==> src/rtl/xalu_pkg.sv <==
// Shared definitions for the extended ALU bus initiator: op codes, register
// offsets, FSM states and the operand-usage decode.
package xalu_pkg;

    localparam logic [3:0] OP_A0   = 4'd0;
    localparam logic [3:0] OP_A1   = 4'd1;
    localparam logic [3:0] OP_SHR  = 4'd2;
    localparam logic [3:0] OP_SHL  = 4'd3;
    localparam logic [3:0] OP_AND  = 4'd4;
    localparam logic [3:0] OP_NAND = 4'd5;
    localparam logic [3:0] OP_OR   = 4'd6;
    localparam logic [3:0] OP_NOR  = 4'd7;
    localparam logic [3:0] OP_XOR  = 4'd8;
    localparam logic [3:0] OP_NOT  = 4'd9;
    localparam logic [3:0] OP_MAX  = OP_NOT;

    localparam logic [7:0] A0_OFS = 8'd0;
    localparam logic [7:0] A1_OFS = 8'd1;

    typedef enum logic [2:0] {
        IDLE,
        WR_A0,
        WR_A1,
        RD,
        RESP
    } state_t;

    function automatic logic uses_a0(input logic [3:0] op);
        return (op == OP_A0) || ((op >= OP_SHR) && (op <= OP_NOT));
    endfunction

    function automatic logic uses_a1(input logic [3:0] op);
        return (op == OP_A1) || ((op >= OP_AND) && (op <= OP_XOR));
    endfunction

endpackage

==> src/rtl/xalu_master.sv <==
// Bus initiator for the extended ALU peripheral: writes operands (skipping
// writes that match the shadow copies), reads the op result and returns it.
module xalu_master
    import xalu_pkg::*;
#(
    parameter logic [7:0] BASE_ADDR  = 8'h0F,
    parameter int         DATA_WIDTH = 8
) (
    input  logic                  clk,
    input  logic                  rst,
    input  logic                  req_valid,
    output logic                  req_ready,
    input  logic [3:0]            req_op,
    input  logic [DATA_WIDTH-1:0] req_a,
    input  logic [DATA_WIDTH-1:0] req_b,
    input  logic                  inval,
    output logic                  resp_valid,
    input  logic                  resp_ready,
    output logic [DATA_WIDTH-1:0] resp_data,
    output logic                  resp_err,
    output logic [7:0]            bus_addr,
    output logic                  bus_we,
    output logic [DATA_WIDTH-1:0] bus_wdata,
    input  logic [DATA_WIDTH-1:0] bus_rdata
);

    state_t                state;
    state_t                next_state;
    logic [3:0]            op_q;
    logic [DATA_WIDTH-1:0] a_q;
    logic [DATA_WIDTH-1:0] b_q;
    logic                  need_w1_q;
    logic [DATA_WIDTH-1:0] shadow0;
    logic [DATA_WIDTH-1:0] shadow1;
    logic                  valid0;
    logic                  valid1;
    logic                  accept;
    logic                  need_w0;
    logic                  need_w1;

    assign accept  = req_valid && (state == IDLE);
    assign need_w0 = uses_a0(req_op) && (!valid0 || (shadow0 != req_a));
    assign need_w1 = uses_a1(req_op) && (!valid1 || (shadow1 != req_b));

    always_comb begin
        next_state = state;
        req_ready  = 1'b0;
        resp_valid = 1'b0;
        bus_addr   = 8'h00;
        bus_we     = 1'b0;
        bus_wdata  = '0;
        case (state)
            IDLE: begin
                req_ready = 1'b1;
                if (accept) begin
                    if (req_op > OP_MAX)
                        next_state = RESP;
                    else if (need_w0)
                        next_state = WR_A0;
                    else if (need_w1)
                        next_state = WR_A1;
                    else
                        next_state = RD;
                end
            end
            WR_A0: begin
                bus_addr   = BASE_ADDR + A0_OFS;
                bus_we     = 1'b1;
                bus_wdata  = a_q;
                next_state = need_w1_q ? WR_A1 : RD;
            end
            WR_A1: begin
                bus_addr   = BASE_ADDR + A1_OFS;
                bus_we     = 1'b1;
                bus_wdata  = b_q;
                next_state = RD;
            end
            RD: begin
                bus_addr   = BASE_ADDR + {4'h0, op_q};
                next_state = RESP;
            end
            RESP: begin
                resp_valid = 1'b1;
                if (resp_ready)
                    next_state = IDLE;
            end
            default: next_state = IDLE;
        endcase
    end

    // The A1 write decision is frozen at accept so a later inval cannot
    // change the shape of an op already in flight.
    always_ff @(posedge clk) begin
        if (rst) begin
            state     <= IDLE;
            op_q      <= '0;
            a_q       <= '0;
            b_q       <= '0;
            need_w1_q <= 1'b0;
            resp_data <= '0;
            resp_err  <= 1'b0;
        end else begin
            state <= next_state;
            if (accept) begin
                op_q      <= req_op;
                a_q       <= req_a;
                b_q       <= req_b;
                need_w1_q <= need_w1;
                if (req_op > OP_MAX) begin
                    resp_data <= '0;
                    resp_err  <= 1'b1;
                end
            end
            if (state == RD) begin
                resp_data <= bus_rdata;
                resp_err  <= 1'b0;
            end
        end
    end

    // Shadow copies of the peripheral operand registers; inval beats a
    // simultaneous write so an external writer is never masked.
    always_ff @(posedge clk) begin
        if (rst) begin
            shadow0 <= '0;
            shadow1 <= '0;
            valid0  <= 1'b0;
            valid1  <= 1'b0;
        end else begin
            if (state == WR_A0)
                shadow0 <= a_q;
            if (state == WR_A1)
                shadow1 <= b_q;
            if (inval) begin
                valid0 <= 1'b0;
                valid1 <= 1'b0;
            end else begin
                if (state == WR_A0)
                    valid0 <= 1'b1;
                if (state == WR_A1)
                    valid1 <= 1'b1;
            end
        end
    end

endmodule

==> config.mk <==
export PLATFORM = asap7
export DESIGN_NAME = xalu_master
export DESIGN_NICKNAME = d
export VERILOG_FILES = /design/src/rtl/xalu_pkg.sv /design/src/rtl/xalu_master.sv
export SDC_FILE = /design/constraint.sdc
export NUM_CORES = 1
export LEC_CHECK = 0
export BUFFER_PORTS_ARGS = -buffer_cell BUFx2_ASAP7_75t_R
export CAP_MARGIN = 20
export CORE_MARGIN = 1
export CORE_UTILIZATION = 40
export CORNER = TC
export DETAILED_ROUTE_END_ITERATION = 8
export GPL_ROUTABILITY_DRIVEN = 1
export HOLD_SLACK_MARGIN = 10.0
export PLACE_DENSITY_LB_ADDON = 0.1
export SYNTH_ARGS = -nofsm -noshare
export SYNTH_HDL_FRONTEND = slang
export SYNTH_SLANG_ARGS = --single-unit
==> constraint.sdc <==
# times in ps, capacitances in fF
create_clock -name clk -period 260 [get_ports clk]
set_input_delay 13 -clock clk [delete_from_list [all_inputs] [get_ports clk]]
set_output_delay 13 -clock clk [all_outputs]
set_load 5 [all_outputs]
* Yosys cells after proc, flatten, opt, wreduce, memory -nomap -nowiden
Cells that the tools add are included.
** Word-level totals
- Register bits after elaboration :: 51
- Bits in latches :: 0
- Bits in writable memories :: 0
- ROM bits :: 0
- Output and inout bits :: 28
- Memories kept :: 0
** Operators by class
- Add/subtract/negate cells :: 1
- Multipliers :: 0
- Divide/modulo/power cells :: 0
- $lt $le $gt $ge :: 5
- Eq/ne operators :: 9
- Shift operators :: 0
- Muxes and demuxes :: 15
- Bitwise gates (word level) :: 0
- Reductions and logical operators :: 21
** Operator list (count)
- 2-to-1 mux 8 bit :: 3
- != test 8 bit :: 2
- one-hot mux 8 bit (2 select lines) :: 1
- one-hot mux 3 bit (5 select lines) :: 1
- one-hot mux 5 bit (3 select lines) :: 1
- 2-to-1 mux 3 bit :: 3
- <= comparator 4 bit, second input constant :: 2
- == test 3 x 2 -> 1 bit, second input constant :: 2
- AND reduction 2 bit :: 3
- OR reduction 2 bit :: 3
- adder 4 x 4 -> 5 bit, first input constant :: 1
- logical AND 1 bit :: 5
- 2-to-1 mux 1 bit :: 5
- == test 4 x 1 -> 1 bit, second input constant :: 1
- greater-or-equal comparator 4 x 2 -> 1 bit, second input constant :: 1
- greater-or-equal comparator 4 x 3 -> 1 bit, second input constant :: 1
- greater-than comparator 4 bit, second input constant :: 1
- zero test 4 bit :: 1
- logical OR 1 bit :: 4
- != test 2 bit, second input constant :: 2
- nonzero test 2 bit :: 2
- == test 3 x 1 -> 1 bit, second input constant :: 1
- == test 3 bit, second input constant :: 1
- zero test 3 bit :: 1
- 2 further kinds :: 3

* Logic depth before layout (Yosys ltp)
Gate-level depths: netlist of run 1.
- Depth in word-level cells :: 9
- Mapped depth :: 8
- Mapped depth without buffers :: 6

* Least setup slack after synthesis of run 1
No wires, ideal clock.
- Kind :: reg-to-reg
- From :: register state[2]
- To :: register resp_data[0]
- Setup time :: 15.6 ps
- Arrival time :: 234.7 ps
- Path slack :: 9.7 ps
- Stages on the path, launching flop included :: 9
- Path buffers :: 2
- Clock period less this slack :: 250.3 ps
- Cell sequence :: DFFHQNx1 -> BUFx6f -> AND3x1 -> BUFx6f -> NAND2x2 -> NOR2x2 -> NOR2x2 -> AO22x2 -> AND2x4
** Between the ends
- Word-level cells in the longest chain between the ends :: 4
- Elaborated cells on any way between the ends :: 7
- Classes of those cells :: 1 x eq/ne; 1 x mux; 5 x reduce/logical
** Ends and longest elaborated chain
- start: declaration :: line xalu_master.sv:27 : state_t state;
- start signal: assignment :: line xalu_master.sv:103 : state <= next_state;
- zero test 3 bit :: line xalu_master.sv:41 : assign accept = req_valid && (state == IDLE);
- logical AND 1 bit :: line xalu_master.sv:41
- nonzero test 2 bit (no source line)
- AND reduction 2 bit (no source line)
- end signal: assignment :: line xalu_master.sv:115 : resp_data <= bus_rdata;
- end: declaration :: line xalu_master.sv:19 : output logic [DATA_WIDTH-1:0] resp_data,
Several ways; a longest one is shown, not always the timed one.
A chain may end at the register's enable or synchronous reset.

* Final worst setup path of run 1
- From :: register state[1]
- To :: output port bus_wdata[3]
** Between the ends
- Word-level cells in the longest chain between the ends :: 2
- Elaborated cells on any way between the ends :: 3
- Classes of those cells :: 2 x eq/ne; 1 x mux
** Ends and longest elaborated chain
- == test 3 x 2 -> 1 bit or == test 3 x 1 -> 1 bit (tied branches) :: line xalu_master.sv:52 : case (state)
- one-hot mux 8 bit (2 select lines) * :: line xalu_master.sv:52
- end: declaration :: line xalu_master.sv:23 : output logic [DATA_WIDTH-1:0] bus_wdata,
Mark *: on every way between the ends. The rest lies on a longest branch, timed or not.

==> impl_results.md, run 1 <==
* Vias at 2933
* Detail-routed net length per standard cell at 1.601 µm
* 1st-pass router iterations at 3
* Number of synthesized register bits at 51
* Final Total Pwr at 1082 µW
* Max-slew violation count at 0
* Final hold vios at 0
* Clock root cell: BUFx2
* Max rail drop VDD at 6561 µV
* Pin count of the biggest net entering global routing at 35
* Clock transition at the registers of the reported paths at 52 ps
* Total grt overflow at 0
* Floorplan core area at 90.83 µm²
* Required time of the worst setup path at 247 ps
* Cell Rows at 35
* Yosys synthesis warning count at 1
* Synth cell count leaders: DFFHQNx1, OA211x2, NAND2x1
* Total negative slack at -404.7 ps
* Number of unique standard cell types used by synthesis at 32
* Cell area after placement at 43.27 µm²
* Critical Path Start Type: register
* Fin crit share at 108.5%
* Leading cell type by number of instances after synthesis: DFFHQNx1
* Setup repair after global routing missed its margin: true
* Die Wd at 11.65 µm
* Hold Path Class: primary input to register
* Die Area at 135.8 µm²
* Worst Setup Path Type: register to output port
* Final WL at 791 µm
* Count of nets left with antenna violations after detail routing at 0
* Mapped Avg Cell Area at 0.1360 µm²
* Initial cell density of the core at 41.03%
* Summed instance area of the synthesized netlist at 37.27 µm²
* Ratio of cells with drive above 1 in the final layout at 61.32%
* Cell type contributing the most total cell area after synthesis: DFFHQNx1
* Highest fanout seen on the critical path at 14
* Post-detailed-route DRC marker count at 0
* TritonCTS clock tree: built
* Inserted Clock Buffers at 5
* Dominant cells by area after synthesis: DFFHQNx1, OA211x2, NAND2x1
* I/O pin cnt at 61
* Die Height at 11.65 µm
* Iteration-0 DRC count of the detailed router at 55
* Headroom to the max-slew limit at 77.54%
* Outcome: finished with violations
* Hpwl dp at 538.9 µm
* Buffer levels on the longest clock path at 2
* Measured slew at the worst slew-check pin at 71.87 ps
* H-tree lvl count at 2
* Final Worst Setup Slack at -22.12 ps
* Latest clock arrival within the worst-skew pair at 61 ps
* Buffers added on ports at 57
* Final Setup Violations at 32
* Weighted congestion at the end of routability-driven global placement at 0.5633
* Number of global-route vias before repair at 2759
* Arr. time, crit path at 269 ps
* Power density normalized to cell area at 20620 mW/mm²
* Final worst path period need at 282.1 ps
* Sequential-to-total area share from yosys stat at 39.91%
* First-pass GRT wire length at 1276 µm
* Violations in the final reports: setup timing
* Total global routing track utilization at 7.180%
* Clock tree sinks at 51
* Fraction of synthesized cell area taken by the top area cell type at 39.91%
* Maximum frequency from static timing analysis at 3545 MHz
* Final design area excluding fillers at 52.47 µm²
* CP endpoint kind: output port
* Final nets at 456
* Number of instances in the synthesized netlist at 274
* Synth async-reset ratio at 0%
* Antenna diodes at 0
* Skew final at 6.614 ps
* Area growth from synthesis to layout at 40.81%
* # Max-Cap Violations at 0
* Top flip-flop cell by instance count after synthesis: DFFHQNx1
* Via density per instance at 5.937
* Reported leakage power at 0.04876 µW
==> metal layers <==
metal,GRT usage (%),vias up,routed length [µm]
M7,0,-,0
M6,0,0,0
M5,2.020,0,30
M4,2.483,36,63
M3,13.67,126,367
M2,16.90,1550,329
M1,-,1221,-
==> where the power goes <==
group | switching [µW] | internal [µW] | total, µW
Sequential | 43.5 | 327 | 371
Clock | 84.1 | 98.8 | 183
Combinational | 241 | 288 | 529
Total | 368 | 714 | 1080
==> placed cells by master, fill, tap and decap left out, types with 3 or more instances in the layout <==
master / n
AND2x2: 4
AND2x4: 9
AND3x1: 3
AO21x1: 10
AO22x2: 8
AO32x1: 4
AOI21x1: 3
BUFx2: 127
BUFx3: 25
BUFx6f: 8
DFFHQNx1: 51
INVx1: 31
NAND2x1: 35
NOR2x1: 4
NOR2x2: 3
OA211x2: 38
OA21x2: 8
OAI22x1: 4
OR3x1: 5
OR4x1: 3
TIELOx1: 3
XNOR2x1: 3
XNOR2x2: 9
XOR2x2: 7
==> worst paths after layout <==
kind	from	to	slack (ps)	depth (start not counted)
setup / recovery	state[1]$_SDFFE_PP0P_	bus_wdata[3]	-22	5
hold / removal	req_a[2]	a_q[2]$_SDFFE_PP0P_	12	4
setup reg to reg	state[0]$_SDFFE_PP0P_	resp_data[4]$_SDFFE_PP0P_	-17	9
hold reg to reg	valid0$_SDFFE_PP0P_	valid0$_SDFFE_PP0P_	53	1
==> cells by family after synthesis <==
kind of cell    after synthesis  share of synthesized area (%)
compound gates               77                          24.06
flops                        51                          39.91
buf+inv                      51                          7.825
other cells                   1                         0.1174
simple gates                 75                          19.80
xor+xnor                     19                          8.294
==> sequential cells by signal, summed over array words and instances, names as in the netlist <==
register	cells
op_q	4
need_w1_q	1
shadow0	8
resp_err	1
valid0	1
state	3
valid1	1
a_q	8
b_q	8
resp_data	8
shadow1	8
==> cell type report <==
| type | instances | area, µm² |
|---|---|---|
| inverter | 33 | 1.473 |
| tie | 3 | 0.1312 |
| sequential | 51 | 14.87 |
| clock buffer | 7 | 1.239 |
| clock inverter | 1 | 0.1166 |
| fill | 485 | 38.36 |
| multi-input combinational | 172 | 19.83 |
| tap | 70 | 2.041 |
| timing repair buffer | 157 | 12.77 |
==> metrics by stage <==
step	utilization (%)	hold WS (ps)	instances	worst slack, ps
5_1_grt	57.77	10.05	494	-30.64
2_1_floorplan	-	7.709	276	9.720
4_1_cts	56.08	12.25	482	-20.84
3_5_place_dp	47.64	33.79	396	14.29
3_3_place_gp	47.64	33.91	396	16.32
6_report	57.77	12.39	494	-22.12
==> repair_timing <==
item,CTS,global route
cloned,1,1
hold buffers,67,6
hold endpoints to repair,34,6
setup endpoints to repair,15,31
setup buffers,10,5
pin swaps,3,6
gates resized for setup,15,14
==> worst max-delay path: stages, from the launching register on <==
cell      delay [ps]
DFFHQNx1          72
BUFx3             28
OR3x1             33
BUFx6f            26
OAI22x1           18
BUFx3             28
(Power assumes the default switching activity.)
==> inputs of run 2 (changes only) <==
--- a/config.mk
+++ b/config.mk
@@ -8,7 +8,7 @@
 export BUFFER_PORTS_ARGS = -buffer_cell BUFx2_ASAP7_75t_R
 export CAP_MARGIN = 20
 export CORE_MARGIN = 1
-export CORE_UTILIZATION = 40
+export CORE_UTILIZATION = 50
 export CORNER = TC
 export DETAILED_ROUTE_END_ITERATION = 8
 export GPL_ROUTABILITY_DRIVEN = 1
==> run 2 against run 1 <==
Final area shrank 4.1%. Clock skew grew 0.69 ps. The flow still finishes with violations (setup timing). Largest power group unchanged. Final cell count shrank 3.6%. Total power shrank 10%. First-iteration DRC count grew 16%. Non-clock buffer count shrank 9. Critical path depth is the same. Wire length shrank 0.63%. Sequential power is essentially flat. Register-to-register slack gained 25 ps.
==> impl_results.md, run 2 (synthesis gave the netlist of run 1 again) <==
* Outcome: finished with violations (unchanged)
* Violations in the final reports: setup timing (unchanged)
* Buffer levels on the longest clock path at 2 (unchanged)
* Skew final at 7.304 ps (was 6.614 ps)
* Die Wd at 10.63 µm (was 11.65 µm)
* Total instance count after detailed placement at 387 (was 396)
* TritonCTS clock tree: built (unchanged)
* H-tree lvl count at 2 (unchanged)
* Highest fanout seen on the critical path at 6 (was 14)
* Most frequent cells in the layout: BUFx2, DFFHQNx1, OA211x2 (unchanged)
* Final Worst Setup Slack at -14.45 ps (was -22.12 ps)
* Pre-CTS setup slack at 15.75 ps (was 14.29 ps)
* Max rail drop VDD at 4595 µV (was 6561 µV)
* Weighted congestion at the end of routability-driven global placement at 0.5553 (was 0.5633)
* Required time of the worst setup path at 247 ps (about the same)
* Area growth from synthesis to layout at 34.98% (was 40.81%)
* I/O pin cnt at 61 (unchanged)
* Latest clock arrival within the worst-skew pair at 60 ps (was 61 ps)
* Setup repair after global routing missed its margin: true (unchanged)
* Detail-routed net length per standard cell at 1.651 µm (was 1.601 µm)
* Die Area at 113.1 µm² (was 135.8 µm²)
* Cell area after placement at 42.95 µm² (was 43.27 µm²)
* Die Height at 10.63 µm (was 11.65 µm)
* Final nets at 446 (was 456)
* Pin count of the biggest net entering global routing at 37 (was 35)
* Inserted Clock Buffers at 5 (unchanged)
* Hold Path Class: primary input to register (unchanged)
* Max-slew violation count at 0 (unchanged)
* Power density normalized to cell area at 19330 mW/mm² (was 20620 mW/mm²)
* Arr. time, crit path at 261 ps (was 269 ps)
* First-pass GRT wire length at 1272 µm (was 1276 µm)
* Initial cell density of the core at 51.86% (was 41.03%)
* Register share of total power at 38.1% (was 34.2%)
* Number of global-route vias before repair at 2862 (was 2759)
* Vias at 2944 (was 2933)
* Final hold vios at 0 (unchanged)
* Fin crit share at 105.6% (was 108.5%)
* Switching share of power at 36.89% (was 34.05%)
* Total negative slack at -112.5 ps (was -404.7 ps)
* Hpwl dp at 510.2 µm (was 538.9 µm)
* Clock transition at the registers of the reported paths at 53 ps (was 52 ps)
* Comb power frac at 50.7% (was 48.9%)
* 1st-pass router iterations at 4 (was 3)
* Reported leakage power at 0.04565 µW (was 0.04876 µW)
* Post-detailed-route DRC marker count at 0 (unchanged)
* Via density per instance at 6.185 (was 5.937)
* Final worst path period need at 274.4 ps (was 282.1 ps)
* Antenna diodes at 0 (unchanged)
* Maximum frequency from static timing analysis at 3644 MHz (was 3545 MHz)
* Hold Path Origin: req_b[1] (was req_a[2])
* Cell Rows at 31 (was 35)
* Hold_ws at 13.20 ps (was 12.39 ps)
* Final WL at 786 µm (was 791 µm)
* Clock root cell: BUFx2 (unchanged)
* Launch point of the critical path: state[0]$_SDFFE_PP0P_ (was state[1]$_SDFFE_PP0P_)
* Floorplan core area at 71.86 µm² (was 90.83 µm²)
* Critical Path Start Type: register (unchanged)
* Ratio of cells with drive above 1 in the final layout at 59.66% (was 61.32%)
* Iteration-0 DRC count of the detailed router at 64 (was 55)
* Measured slew at the worst slew-check pin at 73.43 ps (was 71.87 ps)
* # Max-Cap Violations at 0 (unchanged)
* Worst Setup Path Type: register to output port (unchanged)
* Net load switching power at 358.6 µW (was 368.4 µW)
* Worst R2R Start: shadow0[6]$_SDFFE_PP0P_ (was state[0]$_SDFFE_PP0P_)
* CP endpoint kind: output port (unchanged)
* Buffers added on ports at 57 (unchanged)
* Portion of total power attributed to the clock network at 11.2% (was 16.9%)
* Total grt overflow at 0 (unchanged)
* Most common library cell in the layout ignoring fill and taps: BUFx2 (unchanged)
* Headroom to the max-slew limit at 77.05% (was 77.54%)
* Final Setup Violations at 10 (was 32)
* Total global routing track utilization at 8.694% (was 7.180%)
* Count of nets left with antenna violations after detail routing at 0 (unchanged)
* Cell-internal power at 613.6 µW (was 713.6 µW)
* Clock tree sinks at 51 (unchanged)
* Number of non-filler instances in the completed layout at 476 (was 494)
* Final design area excluding fillers at 50.30 µm² (was 52.47 µm²)
[run 2: cell types whose count changed in the layout (fill, tap and decap cells not counted), sizes merged]
cell     change
NOR2         -1
CKINVDC      +1
INV          +1
BUF         -11
[run 2: worst paths after layout]
kind | slack (ps) | endpoint | depth (start not counted)
setup reg to reg | 7 | state[1]$_SDFFE_PP0P_ | 6
hold reg to reg | 53 | valid0$_SDFFE_PP0P_ | 1
setup / recovery | -14 | bus_wdata[3] | 5
hold / removal | 13 | b_q[1]$_SDFFE_PP0P_ | 4
[run 2: cell type report]
cell class | instances | area [µm²]
clock inverter | 3 | 0.4957
tap | 62 | 1.808
sequential | 51 | 14.87
inverter | 33 | 1.458
multi-input combinational | 171 | 19.51
timing repair buffer | 148 | 11.66
tie | 3 | 0.1312
clock buffer | 5 | 0.3645
fill | 397 | 21.56
[run 2: power by group through the flow]
stage / logic, µW / clock network, µW / registers [µW]
finish: 493 / 109 / 370
global route: 513 / 116 / 374
CTS: 489 / 111 / 370
detailed placement: 422 / 0 / 387
global placement: 422 / 0 / 386
floorplan: 355 / 0 / 381
[run 2: critical path: stages (launching register included)]
cell and delay (ps):
DFFHQNx1 66, BUFx3 28, OR3x1 34, BUFx10 28
OAI22x1 14, BUFx3 28
[run 2: repair_timing]
| item | CTS | global route |
|---|---|---|
| gates resized for setup | 11 | 3 |
| hold endpoints to repair | 34 | 0 |
| hold buffers | 67 | 0 |
| cloned | 1 | 0 |
| endpoints found under the setup margin | 15 | 12 |
| pin swaps | 2 | 2 |
| setup buffers | 13 | 0 |
[run 2: through the flow]
stage	util, %	power (µW)
6_report	69.99	972.3
5_1_grt	69.99	1003
4_1_cts	69.89	969.8
3_5_place_dp	59.77	809.2
3_3_place_gp	59.77	807.4
2_1_floorplan	-	736.4
[run 2: metal layers]
metal	vias to the layer above	track usage, %	wire length, µm	part of all wire (%)
M1	1201	-	-	-
M2	1552	19.16	309	39
M3	154	18.00	376	48
M4	37	2.633	69	8.8
M5	0	2.401	30	3.8
M6	0	0	0	0
M7	-	0	0	0
==> inputs of run 3 (changes only) <==
--- a/config.mk
+++ b/config.mk
@@ -13,7 +13,7 @@
 export DETAILED_ROUTE_END_ITERATION = 8
 export GPL_ROUTABILITY_DRIVEN = 1
 export HOLD_SLACK_MARGIN = 10.0
-export PLACE_DENSITY_LB_ADDON = 0.1
+export PLACE_DENSITY = 0.75
 export SYNTH_ARGS = -nofsm -noshare
 export SYNTH_HDL_FRONTEND = slang
 export SYNTH_SLANG_ARGS = --single-unit
==> run 3 against run 2 <==
The flow still finishes with violations (setup timing). Count of clock-buffer cells in the layout increased by 3. Final area increased by 1.8%. Setup slack improved by 7.2 ps. Critical endpoint is now bus_wdata[6]. Largest power group unchanged.
==> impl_results.md, run 3 (synthesis gave the netlist of run 1 again) <==
* Outcome: finished with violations (unchanged)
* Violations in the final reports: setup timing (unchanged)
* Count of filler cells inserted in the layout at 364 (was 397)
* Clock transition at the registers of the reported paths at 49 ps (was 53 ps)
* Fin crit share at 102.8% (was 105.6%)
* Required time of the worst setup path at 247 ps (about the same)
* Max rail drop VDD at 5432 µV (was 4595 µV)
* Total instance count after detailed placement at 387 (unchanged)
* 1st-pass router iterations at 4 (unchanged)
* Final Worst Setup Slack at -7.289 ps (was -14.45 ps)
* Final Setup Violations at 9 (was 10)
* Final worst path period need at 267.3 ps (was 274.4 ps)
* Total global routing track utilization at 9.111% (was 8.694%)
* Total negative slack at -37.66 ps (was -112.5 ps)
* Uppermost routed layer: M5 (unchanged)
* Maximum frequency from static timing analysis at 3741 MHz (was 3644 MHz)
* Die Area at 113.1 µm² (unchanged)
* Hpwl dp at 512.5 µm (was 510.2 µm)
* Hold Path Class: primary input to register (unchanged)
* Headroom to the max-slew limit at 79.73% (was 77.05%)
* Amount of wire on M4 after detailed routing at 74 µm (was 69 µm)
* Core utilization of the finished layout at 71.27% (was 69.99%)
* Setup repair after global routing missed its margin: true (unchanged)
* Ratio of cells with drive above 1 in the final layout at 61.00% (was 59.66%)
* Count of nets left with antenna violations after detail routing at 0 (unchanged)
* M3 wire length at 397 µm (was 376 µm)
* I/O pin cnt at 61 (unchanged)
* Pin count of the biggest net entering global routing at 46 (was 37)
* Via density per instance at 6.363 (was 6.185)
* Reported leakage power at 0.04779 µW (was 0.04565 µW)
* Area growth from synthesis to layout at 37.44% (was 34.98%)
* Most common library cell in the layout ignoring fill and taps: BUFx2 (unchanged)
* H-tree lvl count at 2 (unchanged)
* Inserted Clock Buffers at 5 (unchanged)
* Number of non-filler instances in the completed layout at 480 (was 476)
* Post-detailed-route DRC marker count at 0 (unchanged)
* Skew final at 7.134 ps (was 7.304 ps)
* Critical Path Start Type: register (unchanged)
* Most frequent cells in the layout: BUFx2, DFFHQNx1, OA211x2 (unchanged)
* Weighted congestion at the end of routability-driven global placement at 0.5703 (was 0.5553)
* Final Total Pwr at 1043 µW (was 972.3 µW)
* TritonCTS clock tree: built (unchanged)
* First-pass GRT wire length at 1339 µm (was 1272 µm)
* Die Wd at 10.63 µm (unchanged)
* Measured slew at the worst slew-check pin at 64.86 ps (was 73.43 ps)
* Final nets at 450 (was 446)
* Vias at 3054 (was 2944)
* Detail-routed net length per standard cell at 1.708 µm (was 1.651 µm)
* Number of cells on the worst reg-to-reg path at 8 (was 6)
* Total grt overflow at 0 (unchanged)
* Hold_ws at 14.14 ps (was 13.20 ps)
* Register share of total power at 35.6% (was 38.1%)
* Iteration-0 DRC count of the detailed router at 48 (was 64)
* Portion of total power attributed to the clock network at 14.7% (was 11.2%)
* Arr. time, crit path at 254 ps (was 261 ps)
* Final WL at 820 µm (was 786 µm)
* Cell Rows at 31 (unchanged)
* Highest fanout seen on the critical path at 7 (was 6)
* Comb power frac at 49.7% (was 50.7%)
* Register Area at 14.87 µm² (unchanged)
* Cell-internal power at 680.7 µW (was 613.6 µW)
* Switching share of power at 34.76% (was 36.89%)
* Hold Path Depth at 4 (unchanged)
* Die Height at 10.63 µm (unchanged)
* CP endpoint kind: output port (unchanged)
* Total area of multi-input combinational cells at 19.64 µm² (was 19.51 µm²)
* Net load switching power at 362.7 µW (was 358.6 µW)
* Antenna diodes at 0 (unchanged)
* Floorplan core area at 71.86 µm² (unchanged)
* # Max-Cap Violations at 0 (unchanged)
* Final hold vios at 0 (unchanged)
* Buffers added on ports at 57 (unchanged)
* Worst Setup Path Type: register to output port (unchanged)
* Number of global-route vias before repair at 2952 (was 2862)
* Clock root cell: BUFx2 (unchanged)
* Max-slew violation count at 0 (unchanged)
* Worst reg2reg setup slack at 4 ps (was 7 ps)
* Buffer levels on the longest clock path at 2 (unchanged)
* Power density normalized to cell area at 20370 mW/mm² (was 19330 mW/mm²)
* Latest clock arrival within the worst-skew pair at 59 ps (was 60 ps)
* Clock tree sinks at 51 (unchanged)
* M2 wire length at 321 µm (was 309 µm)
* Initial cell density of the core at 51.86% (unchanged)
run 3: repair_timing:
action / CTS / global route
resized for setup: 30 / 8
setup buffers: 17 / 2
endpoints found under the setup margin: 14 / 24
pin swaps: 3 / 4
hold endpoints to repair: 33 / 0
hold buffers: 65 / 0
cloned: 1 / 0
run 3: worst paths after layout:
kind / startpoint / endpoint
setup / recovery: state[0]$_SDFFE_PP0P_ / bus_wdata[6]
hold / removal: req_b[6] / b_q[6]$_SDFFE_PP0P_
setup reg to reg: state[1]$_SDFFE_PP0P_ / resp_data[3]$_SDFFE_PP0P_
hold reg to reg: valid0$_SDFFE_PP0P_ / valid0$_SDFFE_PP0P_
run 3: layout make-up:
cell class | count | share of cell area [%]
multi-input cells | 171 | 38.34
flip-flops and latches | 51 | 29.04
repair buffers | 152 | 23.83
well taps | 62 | 3.530
inverters | 33 | 2.904
clock buffers | 8 | 2.106
tie cells | 3 | 0.2562
run 3: worst max-delay path: stages (launching register included):
cell and delay [ps]:
DFFHQNx1 66, BUFx3 26, OR3x1 34, BUFx6f 25
OAI22x1 15, BUFx3 28
run 3: power by group through the flow:
stage	Combinational [µW]	Sequential [µW]	Clock [µW]
finish	519	371	154
global route	539	375	159
CTS	507	370	154
detailed placement	418	387	0
global placement	415	386	0
floorplan	355	381	0
run 3: metrics by stage:
| step | setup WS (ps) | cell area (µm²) |
|---|---|---|
| floorplan | 9.720 | 37.35 |
| global placement | 16.10 | 42.78 |
| detailed placement | 13.71 | 42.78 |
| CTS | -5.861 | 50.87 |
| global route | -15.45 | 51.22 |
| finish | -7.289 | 51.22 |
run 3: layer usage:
metal  up-vias  GRT usage (%)
M3         176          18.92
M1        1208              -
M5           0          2.363
M4          33          2.416
M6           0              0
M7           -              0
M2        1637          20.43
